==> src/rtl/conf_chain_loader.sv <==
// Serialises host words LSB-first onto a tile column configuration chain.
// Optional CONF_CHAIN_READBACK_EN adds a CRC-16-CCITT of the displaced CONFret stream.
module conf_chain_loader #(
  parameter int CHAIN_LEN = 160,
  parameter int WORD_W    = 32,
  parameter int CNT_W     = $clog2(CHAIN_LEN+1)
) (
  input  logic              CLK,
  input  logic              resetn,
  input  logic              start,
  input  logic              abort,
  input  logic [WORD_W-1:0] s_data,
  input  logic              s_valid,
  output logic              s_ready,
  output logic              MODE,
  output logic              CONFout,
  input  logic              CONFret,
  output logic              busy,
  output logic              done,
  output logic              aborted,
  output logic [CNT_W-1:0]  bit_count
`ifdef CONF_CHAIN_READBACK_EN
  ,
  output logic [15:0]       readback_crc
`endif
);

  localparam int NWORDS = (CHAIN_LEN + WORD_W - 1) / WORD_W;
  localparam int LAST_BITS =
    (CHAIN_LEN % WORD_W == 0) ? WORD_W : CHAIN_LEN % WORD_W;
  localparam int WL_W = $clog2(NWORDS + 1);
  localparam int SC_W = $clog2(WORD_W + 1);

  typedef enum logic [1:0] {
    IDLE = 2'd0,
    LOAD = 2'd1,
    DONE = 2'd2
  } state_t;

  state_t            state;
  state_t            state_nxt;
  logic              go;
  logic              stop;
  logic              shift;
  logic              hs;
  logic [WORD_W-1:0] shreg;
  logic [SC_W-1:0]   sh_cnt;
  logic [WL_W-1:0]   words_left;

  always_ff @(posedge CLK or negedge resetn) begin
    if (!resetn) state <= IDLE;
    else         state <= state_nxt;
  end

  always_comb begin
    state_nxt = state;
    go        = 1'b0;
    stop      = 1'b0;
    unique case (state)
      IDLE: begin
        if (start && !abort) begin
          state_nxt = LOAD;
          go        = 1'b1;
        end
      end
      LOAD: begin
        if (abort) begin
          state_nxt = IDLE;
          stop      = 1'b1;
        end else if (bit_count == CNT_W'(CHAIN_LEN)) begin
          state_nxt = DONE;
        end
      end
      DONE:    state_nxt = IDLE;
      default: state_nxt = IDLE;
    endcase
  end

  // Ready on the last bit so consecutive words stream without a bubble.
  assign s_ready = (state == LOAD) && (words_left != '0)
                && (sh_cnt <= SC_W'(1)) && !abort;
  assign hs      = s_valid && s_ready;
  assign shift   = (state == LOAD) && !abort && (sh_cnt != '0);
  assign busy    = (state == LOAD);
  assign done    = (state == DONE);

  always_ff @(posedge CLK or negedge resetn) begin
    if (!resetn) begin
      shreg      <= '0;
      sh_cnt     <= '0;
      words_left <= '0;
      bit_count  <= '0;
      MODE       <= 1'b0;
      CONFout    <= 1'b0;
      aborted    <= 1'b0;
    end else begin
      aborted <= stop;
      MODE    <= shift;
      if (shift) begin
        CONFout   <= shreg[0];
        bit_count <= bit_count + CNT_W'(1);
      end
      if (go) begin
        bit_count  <= '0;
        words_left <= WL_W'(NWORDS);
        shreg      <= '0;
        sh_cnt     <= '0;
      end else if (stop) begin
        shreg  <= '0;
        sh_cnt <= '0;
      end else if (hs) begin
        // Final word is trimmed so the chain sees exactly CHAIN_LEN bits.
        shreg      <= s_data;
        sh_cnt     <= (words_left == WL_W'(1)) ? SC_W'(LAST_BITS)
                                               : SC_W'(WORD_W);
        words_left <= words_left - WL_W'(1);
      end else if (shift) begin
        shreg  <= shreg >> 1;
        sh_cnt <= sh_cnt - SC_W'(1);
      end
    end
  end

`ifdef CONF_CHAIN_READBACK_EN
  logic        crc_fb;
  logic [15:0] crc_nxt;

  always_comb begin
    crc_fb  = readback_crc[15] ^ CONFret;
    crc_nxt = {readback_crc[14:0], 1'b0} ^ (crc_fb ? 16'h1021 : 16'h0000);
  end

  always_ff @(posedge CLK or negedge resetn) begin
    if (!resetn)   readback_crc <= '0;
    else if (go)   readback_crc <= 16'hFFFF;
    else if (MODE) readback_crc <= crc_nxt;
  end
`else
  logic unused_confret;
  assign unused_confret = CONFret;
`endif

endmodule

==> config.mk <==
export PLATFORM = ihp-sg13g2
export DESIGN_NAME = conf_chain_loader
export DESIGN_NICKNAME = d
export VERILOG_FILES = /design/src/rtl/conf_chain_loader.sv
export SDC_FILE = /design/constraint.sdc
export NUM_CORES = 1
export LEC_CHECK = 0
export BUFFER_PORTS_ARGS = -buffer_cell sg13g2_buf_2
export CAP_MARGIN = 10
export CORE_ASPECT_RATIO = 1.5
export CORE_MARGIN = 25
export CORE_UTILIZATION = 61
export DETAILED_ROUTE_END_ITERATION = 10
export PLACE_DENSITY = 0.92
export SLEW_MARGIN = 40
export SYNTH_ARGS = -nofsm -noshare
export SYNTH_HDL_FRONTEND = slang
export SYNTH_SLANG_ARGS = --single-unit
==> constraint.sdc <==
create_clock -name CLK -period 2.1 [get_ports CLK]
set_input_delay 0 -clock CLK [delete_from_list [all_inputs] [get_ports CLK]]
set_output_delay 0 -clock CLK [all_outputs]
set_load 0.05 [all_outputs]
==> flow_metrics.py, run 1 <==
metrics = {
    "grt": {
        "grt_max_degree": 9,
        "antenna_found_initial": 0,
        "grt_overflow": 0,
        "grt_pass1_wl_mm": 14.2,
        "grt_usage": 0.0619,
        "grt_pass1_vias": 2227,
    },
    "logic_synthesis": {
        "synth.ff_latch_count": 54,
        "ys_warn_count": 1,
        "synth_fp_nets": 328,
        "yosysTopAreaCell": "dfrbpq_1",
        "ys_seq_area_frac": 0.502,
        "synth_cell_types": 29,
        "syn-cell-area_um2": 5270,
        "syn_inst": 290,
        "synthTopCellsByArea": "dfrbpq_1 (50%), mux2_1 (11%), a21o_1 (8.4%)",
        "yosysTopAreaCellShare": 0.502,
        "syn_area_per_cell_um2": 18.2,
    },
    "routing": {
        "num_vias": 2240,
        "routed_wl_mm": 9.14,
        "wl_metal3_mm": 3.50,
        "viasPerCell": 6.07,
        "remaining_drc_errors": 0,
        "first_iter_violations": 129,
        "ant_nets": 0,
        "first_pass_iters": 4,
        "wl_metal4_um": 278,
        "wl_metal2_mm": 5.36,
        "wl_per_cell_um": 24.8,
    },
    "layout": {
        "n_antenna_cell": 0,
        "final_common_cell": "dfrbpq_1",
        "fillers": 387,
        "area_growth_pct": 11.6,
        "fin_nets": 407,
        "final_layout_size_suffix_gt1_frac": 0.176,
        "final_cell_mix": "dfrbpq_1 (54), buf_2 (52), nor3_1 (44), inv_1 (41), a21o_1 (35)",
    },
    "timing": {
        "grt_setup_unrepaired": "no",
        "finalSetupTns_ps": 0,
        "period_minus_slack_ps": 1650,
        "holdWs_ps": 58.9,
        "worst_slew_pin_slew_ps": 307,
        "drv_slew": 0,
        "fmax_mhz": 607,
        "skew_ps": 4.26,
        "worst_slack_ps": 453,
        "setup_viol": 0,
        "slew_headroom": 0.878,
        "min_period_over_period": 0.784,
        "drv_fanout": 0,
        "hold_violations": 0,
    },
    "setup_path": {
        "worstPathMaxFanout": 8,
        "end_kind": "flop",
        "crit_chain": "nand2b_1 -> inv_1 -> nand2b_1 -> a21oi_1 -> buf_1 -> buf_1 -> nor3_1 -> a21o_1",
        "timing.rr.start": "state[0]",
        "crit-reg2reg-capture": "shreg[18]",
        "worst_setup_path_start_kind": "flop",
        "cpLargestDelayFamily": "buffers and inverters",
        "cp.arrival_ps": 1760,
        "cp.required_ps": 2220,
        "worst-path-buf-inv": 3,
        "slowest_stage": "a21oi_1",
        "max_stage_delay_ps": 300,
        "ff2ff_path_depth": 8,
        "crit_type": "flop to flop",
        "ff2ff_setup_slack_ps": 450,
    },
    "floorplan": {
        "ios": 52,
        "die-area_um2": 20600,
        "core_area_um2": 8260,
        "num_rows": 29,
        "initial_core_util": 0.637,
        "die_width_um": 126,
        "taps": 0,
        "die_height_um": 164,
    },
    "placement": {
        "dp_slack_ps": 479,
        "gp_congestion": 0.512,
        "place_hpwl_mm": 7.14,
        "io_buffer_count": 50,
    },
    "hold_path": {
        "hold_depth": 3,
        "hold_path.class": "input port to flop",
        "min-delay-start": "s_data[25]",
        "hold_end": "shreg[25]",
    },
    "clock_network": {
        "clkTransAtPathRegs_ps": 50,
        "post-cts-setup-buffers": 0,
        "cts_tree": "done",
        "cts-htree-levels": 3,
        "numCtsBuffers": 9,
        "root_buffer": "buf_4",
        "cts_buffer_depth": 2,
        "clock_latency_ps": 230,
        "clock_sinks": 54,
    },
    "pwr": {
        "powerDensity_nw_per_um2": 456,
        "ir_drop_v": 0.00554,
        "power_w": 0.00268,
        "leakage_nw": 179,
    },
    "run": {
        "cap_violations": 0,
    },
    "run_status": {
        "status": "finished, final reports clean",
    },
}
==> what timing repair did <==
action / in CTS / in global routing
hold buffers: 3 / 0
endpoints found under the setup margin: 0 / 0
gates resized for setup: 0 / 0
hold endpoints to repair: 4 / 0
==> through the flow <==
stage	instances	util	instance area (µm²)
2_1_floorplan	290	-	5270
3_3_place_gp	355	0.688	5690
3_5_place_dp	355	0.688	5690
4_1_cts	369	0.711	5880
5_1_grt	369	0.711	5880
6_report	369	0.711	5880
==> registers in the layout, summed over array words and instances, names as in the netlist <==
signal and flops:
shreg 32, bit_count 8, sh_cnt 6, words_left 3, state 2, CONFout 1
MODE 1, aborted 1
==> how the worst max path moves through the flow <==
stage	startpoint	to	slack (ps)	cells past startpoint
CTS	state[0]	shreg[18]	440	8
global placement	sh_cnt[2]	shreg[30]	490	7
finish	state[0]	shreg[18]	450	8
floorplan	state[0]	shreg[0]	830	8
global route	state[0]	shreg[11]	260	8
detailed placement	state[0]	shreg[18]	480	8
==> worst min-delay path, stage by stage <==
cell    delay (ps)
buf_2           50
mux2_1          80
a21o_1          90
==> per-layer routing <==
| layer | part of all wire | global-route usage |
|---|---|---|
| Metal3 | 0.38 | 0.0806 |
| Metal5 | 0 | 0 |
| Metal2 | 0.59 | 0.178 |
| Metal4 | 0.030 | 0.000684 |
==> report_power, final <==
group | internal [W] | switching, W
clock | 0.000161 | 0.000212
combinational | 0.000285 | 0.000383
sequential | 0.00157 | 0.0000696
==> Yosys cell counts, drive strengths merged <==
cell,count
nand3,1
a21oi,4
or2,3
mux2,32
o21ai,5
nand2b,6
nand2,6
nor3,44
nor4,7
dfrbpq,54
and2,2
inv,39
nor2b,3
or3,2
xnor2,10
nand4,1
nor2,14
buf,18
or4,2
nand3b,1
a21o,35
a22oi,1
==> cell type report <==
| type | instances | area [µm²] | area share |
|---|---|---|---|
| Sequential cell | 54 | 2650 | 0.450 |
| Timing Repair Buffer | 86 | 762 | 0.130 |
| Inverter | 39 | 212 | 0.0361 |
| Clock buffer | 9 | 131 | 0.0222 |
| Clock inverter | 2 | 10.9 | 0.00185 |
| Multi-Input combinational cell | 179 | 2120 | 0.360 |
==> kinds of logic (layout without fill, tap and decap cells) <==
family | after synthesis | after routing | share of synthesized area
buffers and inverters | 57 | 136 | 0.0958
XOR/XNOR | 10 | 10 | 0.0276
AND/OR/NAND/NOR | 92 | 92 | 0.162
flip-flops | 54 | 54 | 0.502
AO/OA/AOI/OAI | 45 | 45 | 0.102
multiplexers | 32 | 32 | 0.110
Note: power is estimated with default switching activity, not from simulation.
==> inputs of run 2 (changes only) <==
--- a/config.mk
+++ b/config.mk
@@ -5,13 +5,14 @@
 export SDC_FILE = /design/constraint.sdc
 export NUM_CORES = 1
 export LEC_CHECK = 0
+export ABC_AREA = 1
 export BUFFER_PORTS_ARGS = -buffer_cell sg13g2_buf_2
 export CAP_MARGIN = 10
 export CORE_ASPECT_RATIO = 1.5
 export CORE_MARGIN = 25
-export CORE_UTILIZATION = 61
+export CORE_UTILIZATION = 57
 export DETAILED_ROUTE_END_ITERATION = 10
-export PLACE_DENSITY = 0.92
+export PLACE_DENSITY = 0.87
 export SLEW_MARGIN = 40
 export SYNTH_ARGS = -nofsm -noshare
 export SYNTH_HDL_FRONTEND = slang
==> constraint.sdc (replaced) <==
create_clock -name CLK -period 1.7 [get_ports CLK]
set_input_delay 0 -clock CLK [delete_from_list [all_inputs] [get_ports CLK]]
set_output_delay 0 -clock CLK [all_outputs]
set_load 0.05 [all_outputs]
==> flow_metrics.py, run 2 <==
metrics = {
    "layout": {
        "final_cell_mix": "nand2_1 (148), dfrbpq_1 (54), buf_2 (50), nand3_1 (37)",
        "design_area_um2": 6160,
        "multi_input_area_um2": 2400,
        "n_antenna_cell": 0,
        "final_layout_size_suffix_gt1_frac": 0.242,
        "fin_cells": 459,
        "largest_register": "shreg",
        "area_growth_pct": 13.4,
        "largest_register_ffs": 32,
        "fin_nets": 497,
        "seq_area_um2": 2650,
        "fillers": 484,
        "final_common_cell": "nand2_1",
        "final_util": 0.664,
        "top_regs": "shreg (32), bit_count (8), sh_cnt (6)",
    },
    "clock_network": {
        "post-cts-setup-buffers": 0,
        "clkTransAtPathRegs_ps": 50,
        "numCtsBuffers": 9,
        "root_buffer": "buf_4",
        "cts-htree-levels": 3,
        "clock_sinks": 54,
        "clock_latency_ps": 240,
        "cts_tree": "done",
        "cts_buffer_depth": 2,
    },
    "logic_synthesis": {
        "yosysMostFrequentCell": "nand2_1",
        "syn-cell-area_um2": 5430,
        "yosysTopAreaCell": "dfrbpq_1",
        "synthTopCellsByArea": "dfrbpq_1 (49%), nand2_1 (20%), nand2_2 (6.4%)",
        "synth_top_flop_cell": "dfrbpq_1",
        "synth.ff_latch_count": 54,
        "syn_inst": 377,
        "synth_cell_types": 25,
        "ys_warn_count": 1,
        "syn_area_per_cell_um2": 14.4,
        "yosysTopAreaCellShare": 0.487,
        "synth_fp_nets": 415,
        "synthTopCellsByCount": "nand2_1 (148), dfrbpq_1 (54), nand3_1 (37)",
        "ys_seq_area_frac": 0.487,
    },
    "grt": {
        "grt_busiest_layer": "Metal2",
        "grt_pass1_wl_mm": 15.8,
        "grt_overflow": 0,
        "grt_usage": 0.0623,
        "grt_pass1_vias": 2541,
        "use_metal2": 0.184,
        "antenna_found_initial": 0,
        "use_metal3": 0.0786,
        "grt_max_degree": 9,
        "use_metal4": 0.00126,
    },
    "setup_path": {
        "end_kind": "flop",
        "max_stage_delay_ps": 220,
        "slowest_stage": "buf_1",
        "cpLargestDelayFamily": "simple AND/OR/NAND/NOR gates",
        "crit_chain": "inv_4 -> nor2_2 -> nand2_2 -> nor2_1 -> nand3_1 -> nand2_2 -> nor2_2 -> buf_1 -> nand2_2 -> nand2_1",
        "crit_type": "flop to flop",
        "cp.required_ps": 1820,
        "cp.arrival_ps": 1520,
        "worst-path-buf-inv": 2,
        "worstPathMaxFanout": 8,
        "worst_setup_path_start_kind": "flop",
        "crit_top_cell": "nand2_2",
    },
    "run_status": {
        "status": "finished, final reports clean",
    },
    "pwr": {
        "pwr-share-comb": 0.256,
        "leakage_nw": 225,
        "p_int_w": 0.00242,
        "pwr-share-clk": 0.142,
        "power_w": 0.00331,
        "ir_drop_v": 0.00707,
        "powerDensity_nw_per_um2": 537,
        "switching_share": 0.269,
        "power_switching_w": 0.000890,
        "seqPwrFrac": 0.602,
    },
    "floorplan": {
        "die_width_um": 130,
        "initial_core_util": 0.585,
        "die-area_um2": 22000,
        "num_rows": 31,
        "ios": 52,
        "taps": 0,
        "core_area_um2": 9280,
        "die_height_um": 170,
    },
    "timing": {
        "skew_ps": 8.47,
        "period_minus_slack_ps": 1400,
        "slew_headroom": 0.886,
        "hold_violations": 0,
        "fmax_mhz": 712,
        "drv_slew": 0,
        "finalSetupTns_ps": 0,
        "min_period_over_period": 0.826,
        "setup_viol": 0,
        "grt_setup_unrepaired": "no",
        "drv_fanout": 0,
        "worst_slew_pin_slew_ps": 287,
    },
    "placement": {
        "gp_congestion": 0.475,
        "place_hpwl_mm": 7.67,
        "post_dp_cell_area_um2": 5950,
        "dpl.cell_count": 444,
        "io_buffer_count": 50,
    },
    "run": {
        "cap_violations": 0,
    },
    "routing": {
        "wl_per_cell_um": 21.2,
        "num_vias": 2539,
        "ant_nets": 0,
        "remaining_drc_errors": 0,
        "routed_wl_mm": 9.73,
        "first_iter_violations": 156,
        "first_pass_iters": 4,
        "viasPerCell": 5.53,
    },
    "hold_path": {
        "hold_path.class": "input port to flop",
    },
}
[run 2: cell types whose count changed in the layout (fill, tap and decap cells not counted), moves of 31 or more]
cell     change
nand2_1    +142
nor3_1      -39
nand3_1     +36
a21o_1      -34
nand2_2     +32
mux2_1      -31
[run 2: worst min-delay path, delay by kind of cell]
| kind | cells | cell delay (ps) |
|---|---|---|
| buffers and inverters | 1 | 60 |
| and+or+nand+nor | 4 | 170 |
[run 2: cells by family (layout without fill, tap and decap cells)]
family / after synthesis / count (layout) / synth area share
and+or+nand+nor: 260 / 260 / 0.396
DFF: 54 / 54 / 0.487
buffers and inverters: 39 / 121 / 0.0705
AOI/OAI and AO/OA: 20 / 20 / 0.0351
xor gates and xnor gates: 3 / 3 / 0.00802
muxes: 1 / 1 / 0.00334
[run 2: metrics by stage]
step | worst slack [ps] | hold WS [ps]
2_1_floorplan | 459 | 97.0
3_3_place_gp | 374 | 171
3_5_place_dp | 329 | 172
4_1_cts | 301 | 4.52
5_1_grt | 159 | 5.91
6_report | 295 | 12.1
[run 2: final cells by class]
cell class / instances / area share
sequential: 54 / 0.429
multi-input combinational: 284 / 0.390
timing repair buffer: 90 / 0.137
clock buffer: 9 / 0.0212
inverter: 20 / 0.0203
clock inverter: 2 / 0.00177
[run 2: what timing repair did]
item / CTS / global route
hold buffers: 4 / 0
setup endpoints to repair: 0 / 0
resized for setup: 0 / 0
endpoints found under the hold margin: 8 / 0
[run 2: final timing paths]
kind | to | slack [ps] | depth (start not counted) | from
worst max-delay path | shreg[6] | 300 | 10 | state[0]
worst min-delay path | shreg[14] | 10 | 5 | s_data[14]
worst max register to register | shreg[6] | 300 | 10 | state[0]
worst min register to register | shreg[31] | 300 | 2 | shreg[31]
max in group asynchronous | bit_count[0] | 810 | 4 | resetn
min in group asynchronous | words_left[1] | 360 | 2 | resetn
[run 2: power by group through the flow]
stage                     Clock (W)  Sequential, W  Combinational [W]
after floorplan                   0        0.00204           0.000614
after global placement            0        0.00201           0.000809
after detailed placement          0        0.00202           0.000838
after CTS                  0.000478        0.00199           0.000849
after global routing       0.000523        0.00200           0.000934
final                      0.000469        0.00199           0.000848
[run 2: layer usage]
metal   vias to the layer above  wire, µm
Metal1                     1391         -
Metal3                       48      3620
Metal4                        0       238
Metal5                        -         0
Metal2                     1100      5880
==> inputs of run 3 (changes only) <==
==> constraint.sdc (replaced) <==
create_clock -name CLK -period 1.5 [get_ports CLK]
set_input_delay 0 -clock CLK [delete_from_list [all_inputs] [get_ports CLK]]
set_output_delay 0 -clock CLK [all_outputs]
set_load 0.05 [all_outputs]
==> flow_metrics.py, run 3 (synthesis results as in run 2) <==
metrics = {
    "setup_path": {
        "worst_setup_path_start_kind": "flop",
        "max_stage_delay_ps": 220,
        "ff2ff_path_depth": 10,
        "end_kind": "flop",
        "crit_chain": "inv_4 -> nor2_2 -> nand2_2 -> nor2_1 -> nand3_1 -> a21oi_2 -> buf_2 -> buf_2 -> nand2_1 -> nand2_1",
        "crit_type": "flop to flop",
        "cp_num_cells": 10,
        "worstPathMaxFanout": 8,
        "cp.arrival_ps": 1450,
        "slowest_stage": "dfrbpq_1",
        "worst-path-buf-inv": 3,
        "cpLargestDelayFamily": "simple AND/OR/NAND/NOR gates",
        "cp.required_ps": 1620,
    },
    "timing": {
        "worst_slew_pin_slew_ps": 231,
        "fmax_mhz": 748,
        "worst_slack_ps": 164,
        "grt_setup_unrepaired": "no",
        "period_minus_slack_ps": 1340,
        "finalSetupTns_ps": 0,
        "drv_slew": 0,
        "slew_headroom": 0.908,
        "drv_fanout": 0,
        "holdWs_ps": 21.0,
        "setup_viol": 0,
        "min_period_over_period": 0.891,
        "hold_violations": 0,
        "skew_ps": 3.17,
    },
    "pwr": {
        "ir_drop_v": 0.00467,
        "powerDensity_nw_per_um2": 603,
        "leakage_nw": 227,
    },
    "routing": {
        "viasPerCell": 5.60,
        "ant_nets": 0,
        "first_pass_iters": 4,
        "routed_wl_mm": 9.60,
        "first_iter_violations": 132,
        "remaining_drc_errors": 0,
        "wl_per_cell_um": 20.7,
        "num_vias": 2602,
    },
    "layout": {
        "final_util": 0.662,
        "fillers": 477,
        "final_common_cell": "nand2_1",
        "largest_register_ffs": 32,
        "n_antenna_cell": 0,
        "fin_nets": 503,
        "design_area_um2": 6140,
        "final_layout_size_suffix_gt1_frac": 0.247,
        "final_cell_mix": "nand2_1 (148), buf_2 (58), dfrbpq_1 (54), nand3_1 (37), buf_1 (35)",
        "top_regs": "shreg (32), bit_count (8), sh_cnt (6)",
        "largest_register": "shreg",
        "area_growth_pct": 13.1,
    },
    "grt": {
        "grt_pass1_vias": 2510,
        "antenna_found_initial": 0,
        "grt_max_degree": 9,
        "grt_usage": 0.0611,
        "grt_pass1_wl_mm": 15.4,
        "grt_overflow": 0,
    },
    "clock_network": {
        "cts-htree-levels": 3,
        "clock_sinks": 54,
        "clock_latency_ps": 230,
        "clkTransAtPathRegs_ps": 50,
        "root_buffer": "buf_4",
        "numCtsBuffers": 9,
        "cts_tree": "done",
        "cts_buffer_depth": 2,
    },
    "floorplan": {
        "ios": 52,
        "die_width_um": 130,
        "die_height_um": 170,
        "die-area_um2": 22000,
        "taps": 0,
        "initial_core_util": 0.585,
        "core_area_um2": 9280,
        "num_rows": 31,
    },
    "hold_path": {
        "hold_depth": 5,
        "hold_path.class": "input port to flop",
    },
    "placement": {
        "io_buffer_count": 50,
        "gp_congestion": 0.479,
        "post_dp_cell_area_um2": 5930,
        "dp_slack_ps": 151,
        "place_hpwl_mm": 7.80,
    },
    "run": {
        "cap_violations": 0,
    },
    "run_status": {
        "status": "finished, final reports clean",
    },
}
==> run 3: path summary, 6_finish.rpt <==
check | start | end | slack [ps]
setup / recovery | state[0] | shreg[12] | 160
hold / removal | s_data[19] | shreg[19] | 20
setup reg to reg | state[0] | shreg[12] | 160
hold reg to reg | shreg[6] | shreg[6] | 300
max in group asynchronous | resetn | bit_count[2] | 670
min in group asynchronous | resetn | shreg[28] | 300
==> run 3: worst min-delay path: cells and delay by family <==
family / cells / cell delay (ps)
and+or+nand+nor: 4 / 170
buffers and inverters: 1 / 60
==> run 3: timing repair <==
action                                  in CTS  in global routing
endpoints found under the hold margin        4                  0
setup buffers                                0                  3
hold buffers                                 3                  0
endpoints found under the setup margin       0                  8
gates resized for setup                      0                  2
==> run 3: report_power, final <==
part	switching [W]	internal [W]
Combinational	0.000610	0.000327
Sequential	0.0000896	0.00217
Clock	0.000285	0.000225
Total	0.000984	0.00272
==> run 3: area by class of cell <==
| class | count | area, µm² | area share |
|---|---|---|---|
| Sequential cell | 54 | 2650 | 0.431 |
| Multi-Input combinational cell | 284 | 2400 | 0.391 |
| Timing Repair Buffer | 96 | 829 | 0.135 |
| Clock buffer | 9 | 131 | 0.0213 |
| Inverter | 20 | 125 | 0.0204 |
| Clock inverter | 2 | 10.9 | 0.00177 |
==> run 3: layer usage <==
metal	share of wire	routed length (µm)	track usage
Metal5	0	0	0
Metal3	0.37	3580	0.0815
Metal2	0.58	5540	0.175
Metal4	0.051	489	0
==> run 3: stage by stage <==
step,cells,power (W)
after global routing,465,0.00389
after floorplan,377,0.00301
final,465,0.00371
after detailed placement,448,0.00320
after global placement,448,0.00317
after CTS,462,0.00370
